==> src/rtl/proc_pkg.sv <==
// Shared types and helpers for the processor run-control slice.
package proc_pkg;

  localparam int DEF_PC_W  = 10;
  localparam int DEF_CNT_W = 16;

  typedef enum logic [1:0] {IDLE, LOAD, RUN, DONE} run_state_t;

  // The halt opcode is all ones of the instruction width; callers zero-extend into 64 bits.
  function automatic logic is_halt(input logic [63:0] inst, input int unsigned w);
    logic [63:0] mask;
    mask = (64'd1 << w) - 64'd1;
    return &(inst | ~mask);
  endfunction

endpackage

==> src/rtl/prog_run_ctl_sat_counter.sv <==
// Saturating up-counter with synchronous clear and a sticky saturation flag.
module sat_counter
  import proc_pkg::*;
#(
  parameter int W = DEF_CNT_W
) (
  input  logic         Clk,
  input  logic         Reset,
  input  logic         Clr,
  input  logic         Inc,
  output logic [W-1:0] Q,
  output logic         Sat
);

  // Sat flags an increment lost at all-ones, so it stays set until the next clear.
  always_ff @(posedge Clk) begin
    if (Reset || Clr) begin
      Q   <= '0;
      Sat <= 1'b0;
    end else if (Inc) begin
      if (&Q) begin
        Sat <= 1'b1;
      end else begin
        Q <= Q + W'(1);
      end
    end
  end

endmodule

==> src/rtl/prog_run_ctl.sv <==
// Program run control: Start/Ack handshake, program select, halt detect, perf counters.
// Optional watchdog enabled by defining PROG_RUN_WATCHDOG_EN.
module prog_run_ctl
  import proc_pkg::*;
#(
  parameter int                         PC_W       = DEF_PC_W,
  parameter int                         INST_W     = 9,
  parameter int                         CNT_W      = DEF_CNT_W,
  parameter int                         NUM_PROG   = 3,
  parameter int                         SEL_W      = 2,
  parameter logic [NUM_PROG*PC_W-1:0]   PROG_BASE  = {PC_W'(256), PC_W'(128), PC_W'(0)},
  parameter int unsigned                WDOG_LIMIT = 32'hFFF0
) (
  input  logic              Clk,
  input  logic              Reset,
  input  logic              Start,
  input  logic [SEL_W-1:0]  ProgSel,
  input  logic [INST_W-1:0] Instruction,
  input  logic              StallIn,
  input  logic              JumpTaken,
  output logic              PcLoad,
  output logic [PC_W-1:0]   PcLoadVal,
  output logic              CoreRun,
  output logic              Ack,
  output logic [CNT_W-1:0]  CycleCt,
  output logic [CNT_W-1:0]  InstCt,
  output logic [CNT_W-1:0]  JumpCt,
  output logic              CntOvf,
  output logic              Timeout
);

  run_state_t state;
  logic       haltInst;
  logic       retire;
  logic       clr;
  logic       incCyc;
  logic       incInst;
  logic       incJump;
  logic       satCyc;
  logic       satInst;
  logic       satJump;
  logic       wdogHit;

  // Out-of-range selections fall back to program 0.
  function automatic logic [PC_W-1:0] baseOf(input logic [SEL_W-1:0] sel);
    int idx;
    idx = (int'(sel) < NUM_PROG) ? int'(sel) : 0;
    return PROG_BASE[idx*PC_W +: PC_W];
  endfunction

  assign haltInst = is_halt(64'(Instruction), INST_W);
  assign retire   = (state == RUN) && !StallIn;

  // Start forces LOAD from every state, so clearing on Start zeroes the counters on LOAD entry.
  assign clr     = Start || (state == LOAD);
  assign incCyc  = (state == RUN);
  assign incInst = retire && !haltInst;
  assign incJump = retire && JumpTaken;

`ifdef PROG_RUN_WATCHDOG_EN
  logic timeoutQ;

  // Fire one cycle early so CycleCt lands exactly on the limit as DONE is entered.
  assign wdogHit = (state == RUN) && (CycleCt == CNT_W'(WDOG_LIMIT - 1));

  always_ff @(posedge Clk) begin
    if (Reset || clr) begin
      timeoutQ <= 1'b0;
    end else if (wdogHit) begin
      timeoutQ <= 1'b1;
    end
  end

  assign Timeout = timeoutQ;
`else
  logic unusedWdogLimit;

  assign unusedWdogLimit = (WDOG_LIMIT != 0);
  assign wdogHit         = 1'b0;
  assign Timeout         = 1'b0;
`endif

  always_ff @(posedge Clk) begin
    if (Reset) begin
      state <= IDLE;
    end else begin
      case (state)
        IDLE: if (Start) state <= LOAD;
        LOAD: if (!Start) state <= RUN;
        RUN: begin
          if (Start) begin
            state <= LOAD;
          end else if (wdogHit || (haltInst && !StallIn)) begin
            state <= DONE;
          end
        end
        DONE: if (Start) state <= LOAD;
        default: state <= IDLE;
      endcase
    end
  end

  assign PcLoad    = (state == LOAD);
  assign CoreRun   = (state == RUN);
  assign Ack       = (state == DONE);
  assign PcLoadVal = (state == LOAD) ? baseOf(ProgSel) : PROG_BASE[PC_W-1:0];
  assign CntOvf    = satCyc || satInst || satJump;

  sat_counter #(.W(CNT_W)) uCycCt (
    .Clk   (Clk),
    .Reset (Reset),
    .Clr   (clr),
    .Inc   (incCyc),
    .Q     (CycleCt),
    .Sat   (satCyc)
  );

  sat_counter #(.W(CNT_W)) uInstCt (
    .Clk   (Clk),
    .Reset (Reset),
    .Clr   (clr),
    .Inc   (incInst),
    .Q     (InstCt),
    .Sat   (satInst)
  );

  sat_counter #(.W(CNT_W)) uJumpCt (
    .Clk   (Clk),
    .Reset (Reset),
    .Clr   (clr),
    .Inc   (incJump),
    .Q     (JumpCt),
    .Sat   (satJump)
  );

endmodule

==> config.mk <==
export PLATFORM = ihp-sg13g2
export DESIGN_NAME = prog_run_ctl
export DESIGN_NICKNAME = d
export VERILOG_FILES = /design/src/rtl/proc_pkg.sv /design/src/rtl/prog_run_ctl_sat_counter.sv /design/src/rtl/prog_run_ctl.sv
export SDC_FILE = /design/constraint.sdc
export NUM_CORES = 1
export LEC_CHECK = 0
export ABC_AREA = 1
export BUFFER_PORTS_ARGS = -buffer_cell sg13g2_buf_2
export CORE_ASPECT_RATIO = 1.75
export CORE_MARGIN = 20
export CORE_UTILIZATION = 53
export CTS_BUF_LIST = sg13g2_buf_16
export CTS_CLUSTER_SIZE = 7
export DETAILED_ROUTE_END_ITERATION = 10
export PLACE_DENSITY = 0.86
export SETUP_SLACK_MARGIN = 0.05
export SLEW_MARGIN = 0
export SYNTH_ARGS = -nofsm -noshare
export SYNTH_HDL_FRONTEND = slang
export SYNTH_SLANG_ARGS = --single-unit
export TNS_END_PERCENT = 30
==> constraint.sdc <==
create_clock -name Clk -period 2.3 [get_ports Clk]
set_clock_uncertainty 0.2 [all_clocks]
set_input_delay 0.23 -clock Clk [delete_from_list [all_inputs] [get_ports Clk]]
set_output_delay 0.23 -clock Clk [all_outputs]
set_load 0.005 [all_outputs]
==> results.ini, run 1 <==
[status]
status = finished clean

[detailed_routing]
metal3_length_mm = 3.84
drc = 0
wl_metal4_um = 752
drt_pass1_iterations = 4
wirelength_metal2_mm = 6.77
viasPerCell = 5.43
wl_mm = 11.4
vias = 2883
wl_per_cell_um = 21.4
drt-initial-drc-count = 195
drtAntennaViolNets = 0

[setup_path]
worstReg2RegEnd = uCycCt.Sat
cpMaxStageDelayCell = nand4_1
startpoint_type = flop
cpMostUsedCell = nor3_1
r2r_setup_slack_ns = 0.31
path_buf_inv = 0
end_kind = flop
critPathMaxFanout = 6
worst_r2r_path_depth = 8
r2r_start = uCycCt.Q[0]
crit_chain = nand2_1 -> nor3_1 -> nand4_1 -> nor3_1 -> nand3_1 -> nor3_1 -> nand2_1 -> a21oi_1
worstPathArrival_ns = 1.82
critPathKind = reg -> reg
cp_top_family = simple AND/OR/NAND/NOR gates
critPathMaxStageDelay_ns = 0.31
required_ns = 2.13

[finish]
multi_input_area_um2 = 2400
register_area_um2 = 2600
drive_above_1_share = 0.177
final_nets = 546
syn_to_final_growth_pct = 26.4
fin_cells = 531
insertedDiodeCount = 0
final.fill_count = 493

[logic_synthesis]
synth_seq_cells = 53
syn_area_per_cell_um2 = 13.9
synthCells = 392
synth_cell_types = 31
ys_seq_area_frac = 0.476
synth_top_cell_by_area = dfrbpq_1
synth_top_area_share = 0.476
synth.cell_area_um2 = 5450
synth_flop_cell = dfrbpq_1
yosys_warnings = 1
yosys-top-cells-area = dfrbpq_1 48%, nand2_1 8.7%, nor2_1 7.1%, a21oi_1 6.5%, nand3_1 6.3%

[cts]
cts_root_buf = buf_16
clock_latency_ns = 0.16
htree_levels = 3
cts_buffers = 9
cts_setup_buffers = 0
clock-sinks = 53
clk_pin_slew_ns = 0.02
cts_tree = done
clk_path_buf_depth = 2

[grt]
track_usage = 0.0795
grt-ovfl-total = 0
antenna_found_initial = 0
grt_pass1_wl_mm = 18.1
grt_max_degree = 9
grt_pass1_vias = 2719

[hold_path]
hold_path_end = state[1]
hold_class = in -> reg
min_from = Start
hold_depth = 3

[pwr]
p_leak_uw = 0.213
power-per-cell-area_nw_per_um2 = 312
peakVddDrop_mv = 4.32

[sta]
worst_slew_pin_slew_ns = 0.299
grt_setup_unrepaired = no
min_period_ns = 1.99
final.setup.tns_ns = 0
setup_viol = 0
fanout_violations = 0
hold_viol_final = 0
maxSlewViolCount = 0
max_freq_ghz = 0.501
period_share = 0.867
slew_headroom = 0.881

[floorplanning]
start_util = 0.556
die_w_um = 117
fp.dieH_um = 174
core_um2 = 9810
rows = 34
io_pins = 79
dieArea_um2 = 20300
n_tap_cell = 0

[place]
gp_congestion = 0.506
port_buffers = 69
dp_hpwl_mm = 9.16
dp_cells = 518

[job]
drv_cap = 0

-- timing repair --
item                       CTS  global route
setup endpoints to repair    0             1
hold endpoints to repair     1             0
gates resized for setup      0             1
hold buffers                 1             0
-- sequential cells by signal (all words and copies together), names as in the netlist --
| name | cells |
|---|---|
| uCycCt.Q | 16 |
| uInstCt.Q | 16 |
| uJumpCt.Q | 16 |
| state | 2 |
| uCycCt.Sat | 1 |
| uInstCt.Sat | 1 |
| uJumpCt.Sat | 1 |
-- area by class of cell --
class,count,share of cell area
clock buffer,9,0.0593
sequential,53,0.377
clock inverter,3,0.00237
multi-input combinational,272,0.348
inverter,44,0.0358
timing repair buffer,88,0.112
tie,62,0.0653
-- cells in the final DEF (no fill, tap or decap), types with 2 or more instances in the layout --
cell | synthesis | routed
a21oi_1 | 39 | 39
and2_1 | 2 | 2
buf_1 | 14 | 18
buf_16 | 0 | 9
buf_2 | 4 | 69
dfrbpq_1 | 53 | 53
inv_1 | 42 | 45
nand2_1 | 65 | 65
nand2_2 | 6 | 6
nand3_1 | 38 | 38
nand3b_1 | 2 | 2
nand4_1 | 4 | 4
nor2_1 | 53 | 52
nor2_2 | 1 | 2
nor2b_1 | 15 | 15
nor2b_2 | 4 | 4
nor3_1 | 17 | 17
nor3_2 | 2 | 2
o21ai_1 | 5 | 5
tiehi | 1 | 53
tielo | 1 | 9
xnor2_1 | 9 | 9
xor2_1 | 5 | 5
-- cells by family after synthesis --
logic type,Yosys count,synth area share
compound gates,44,0.0732
simple gates,214,0.329
flops,53,0.476
xor+xnor,14,0.0373
other cells,2,0.00266
buf+inv,65,0.0819
-- metrics by stage --
| step | total power (µW) | hold slack, ns | setup slack (ns) | util | instance area, µm² |
|---|---|---|---|---|---|
| after detailed placement | 1320 | 0.0912 | 0.303 | 0.657 | 6440 |
| final | 2150 | 0.0700 | 0.305 | 0.702 | 6890 |
| after CTS | 2150 | 0.0574 | 0.277 | 0.702 | 6890 |
| after global placement | 1320 | 0.0912 | 0.356 | 0.657 | 6440 |
| after floorplan | 1300 | 0.0779 | 0.749 | - | 5890 |
| after global routing | 2200 | 0.0768 | 0.149 | 0.702 | 6890 |
-- worst register-to-register path, stage by stage (launching register included) --
cell and delay (ns):
dfrbpq_1 0.24, nand2_1 0.12, nor3_1 0.21, nand4_1 0.31, nor3_1 0.17, nand3_1 0.15
nor3_1 0.28, nand2_1 0.11, a21oi_1 0.09
-- synthesized netlist by cell type, drive strengths merged (4+ instances only) --
| master | instances |
|---|---|
| nand2 | 71 |
| nor2 | 54 |
| dfrbpq | 53 |
| inv | 44 |
| a21oi | 39 |
| nand3 | 38 |
| buf | 21 |
| nor2b | 19 |
| nor3 | 19 |
| xnor2 | 9 |
| o21ai | 5 |
| xor2 | 5 |
| nand4 | 4 |
-- metal layers --
metal   track usage  vias to the layer above  part of all wire
Metal5            0                        -                 0
Metal2        0.244                     1248              0.60
Metal3       0.0915                      127              0.34
Metal4      0.00393                        0             0.066
Metal1            -                     1508                 -
-- where the power goes --
group	internal [µW]	total (µW)	switching, µW
Combinational	19.4	59.4	40.0
Sequential	1250	1250	1.85
Clock	572	834	262
-- how the worst max path moves through the flow --
stage | to | depth (start not counted) | from
global route | uCycCt.Q[12] | 10 | uCycCt.Q[0]
finish | uCycCt.Sat | 8 | uCycCt.Q[0]
detailed placement | uInstCt.Q[3] | 10 | state[1]
global placement | uInstCt.Q[3] | 10 | state[1]
CTS | uInstCt.Q[3] | 10 | state[1]
floorplan | uInstCt.Q[12] | 12 | uInstCt.Q[1]
No activity file was read; power rests on OpenSTA's default activity.
==> run 2: changes to the inputs <==
CORE_UTILIZATION = 59   (was 53)
PLACE_DENSITY = 0.94   (was 0.86)
REMOVE_ABC_BUFFERS = 1   (was unset)
==> run 2 against run 1 <==
Net effect: core utilization rose by 8.4 points; fmax rose by 3.1%; largest cell class unchanged; first-iteration DRC count rose by 5.6%; highest routed layer unchanged; final cell count rose by 0.19%; combinational power rose by 1%; sequential power barely moved.
==> results.ini, run 2 (synthesis gave the netlist of run 1 again) <==
[status]
status = finished clean

[cts]
clk_pin_slew_ns = 0.02  ; about the same
clk_path_buf_depth = 2  ; unchanged
hold_buffers = 1  ; unchanged
htree_levels = 3  ; unchanged
cts_buffers = 9  ; unchanged
cts_root_buf = buf_16
clock_latency_ns = 0.16  ; about the same
post_cts_resized = 0  ; unchanged
cts_setup_buffers = 0  ; unchanged
clock-sinks = 53  ; unchanged
cts_tree = done

[floorplanning]
die_w_um = 113  ; -3.4%
n_tap_cell = 0  ; unchanged
dieArea_um2 = 18800  ; -7.3%
rows = 32  ; -5.9%
io_pins = 79  ; unchanged
core_um2 = 8770  ; -11%
fp.dieH_um = 167  ; -4.0%
start_util = 0.622  ; +0.0660

[sta]
worst_slew_pin_slew_ns = 0.320  ; +0.0210 ns
grt_setup_unrepaired = no
period_share = 0.841  ; -0.0260
hold_viol_final = 0  ; unchanged
final.setup.tns_ns = 0  ; unchanged
max_freq_ghz = 0.517  ; +3.1%
fanout_violations = 0  ; unchanged
maxSlewViolCount = 0  ; unchanged
min_period_ns = 1.93  ; -0.0599 ns
setup_viol = 0  ; unchanged
worst_slack_ns = 0.365  ; +0.0599 ns
slew_headroom = 0.872  ; -0.00837

[setup_path]
worstReg2RegEnd = uCycCt.Sat
end_kind = flop
worst_r2r_path_depth = 8  ; unchanged
critPathMaxFanout = 6  ; unchanged
worstPathArrival_ns = 1.76  ; -0.06 ns
r2r_start = uCycCt.Q[0]
startpoint_type = flop
critPathKind = reg -> reg
r2r_setup_slack_ns = 0.37  ; +0.06 ns
required_ns = 2.13  ; about the same

[finish]
final_nets = 547  ; +0.18%
drive_above_1_share = 0.177  ; -0.000333
fin_cells = 532  ; +0.19%
fin_util = 0.786  ; +0.0841
final_common_cell = buf_2
insertedDiodeCount = 0  ; unchanged
reg_top3 = uCycCt.Q x16, uInstCt.Q x16, uJumpCt.Q x16
final.fill_count = 373  ; -24%
syn_to_final_growth_pct = 26.5  ; about the same
final_cell_mix = 70 x buf_2, 65 x nand2_1, 53 x nor2_1, 53 x dfrbpq_1, 53 x tiehi

[detailed_routing]
viasPerCell = 5.44  ; +0.16%
drt_pass1_iterations = 4  ; unchanged
wl_metal4_um = 687  ; -8.6%
wirelength_metal2_mm = 6.82  ; +0.65%
drc = 0  ; unchanged
drt-initial-drc-count = 206  ; +5.6%
vias = 2893  ; +0.35%
wl_mm = 11.5  ; +1.1%
drtAntennaViolNets = 0  ; unchanged
wl_per_cell_um = 21.6  ; +0.94%
metal3_length_mm = 3.99  ; +3.9%

[place]
post-place-ws_ns = 0.447  ; +0.144 ns
dp_hpwl_mm = 9.02  ; -1.5%
dp_cells = 519  ; +0.19%
port_buffers = 69  ; unchanged
gp_congestion = 0.499  ; -1.5%

[grt]
grt_pass1_wl_mm = 18.1  ; +0.12%
grt_pass1_vias = 2780  ; +2.2%
grt_max_degree = 9  ; unchanged
antenna_found_initial = 0  ; unchanged
track_usage = 0.0869  ; +0.00737
grt-ovfl-total = 0  ; unchanged

[job]
drv_cap = 0  ; unchanged

[pwr]
p_leak_uw = 0.157  ; -26%
power-per-cell-area_nw_per_um2 = 312  ; +0.16%
total_power_uw = 2150  ; +0.24%
peakVddDrop_mv = 4.60  ; +6.6%

[hold_path]
min_from = Start
hold_path_end = state[1]
hold_depth = 3  ; unchanged
hold_class = in -> reg

## run 2: changes by cell type in the layout (fill, tap and decap cells not counted)
cell,before,now
buf_2,69,70
nor2_1,52,53
nor2_2,2,1
## run 2: metal layers
layer,up-vias,global-route usage,part of all wire
Metal1,1507,-,-
Metal2,1264,0.259,0.59
Metal3,122,0.105,0.35
Metal4,0,0.00175,0.060
Metal5,-,0,0
## run 2: per-stage QoR
stage               hold slack (ns)  cell area [µm²]
finish                       0.0737             6890
global route                 0.0793             6890
CTS                          0.0632             6890
detailed placement           0.0948             6450
global placement             0.0889             6450
floorplan                    0.0779             5690
## run 2: cell type report
| cell class | instances | area (µm²) | area share |
|---|---|---|---|
| tie cells | 62 | 450 | 0.0653 |
| clock inverters | 3 | 16.3 | 0.00237 |
| flip-flops and latches | 53 | 2600 | 0.377 |
| clock buffers | 9 | 408 | 0.0592 |
| repair buffers | 89 | 782 | 0.113 |
| multi-input cells | 272 | 2400 | 0.347 |
| inverters | 44 | 247 | 0.0358 |
## run 2: critical path, cell delays in order, from the launching register on
cell	delay [ns]
dfrbpq_1	0.24
nand2_1	0.11
nor3_1	0.17
nand4_1	0.23
nor3_1	0.13
nand3_1	0.18
nor3_1	0.31
nand2_1	0.12
a21oi_1	0.10
## run 2: how the worst max path moves through the flow
stage,from,to,slack (ns),depth (start not counted)
final,uCycCt.Q[0],uCycCt.Sat,0.37,8
after global routing,state[1],uInstCt.Q[8],0.17,9
after CTS,uCycCt.Q[0],uCycCt.Sat,0.41,8
after detailed placement,uCycCt.Q[0],uCycCt.Sat,0.45,8
after global placement,uCycCt.Q[0],uCycCt.Sat,0.53,8
after floorplan,uCycCt.Q[0],uCycCt.Q[10],0.38,8
## run 2: where the power goes
group          switching (µW)  internal (µW)
sequential               1.65           1250
combinational            40.3           19.8
clock                     266            572
total                     308           1840
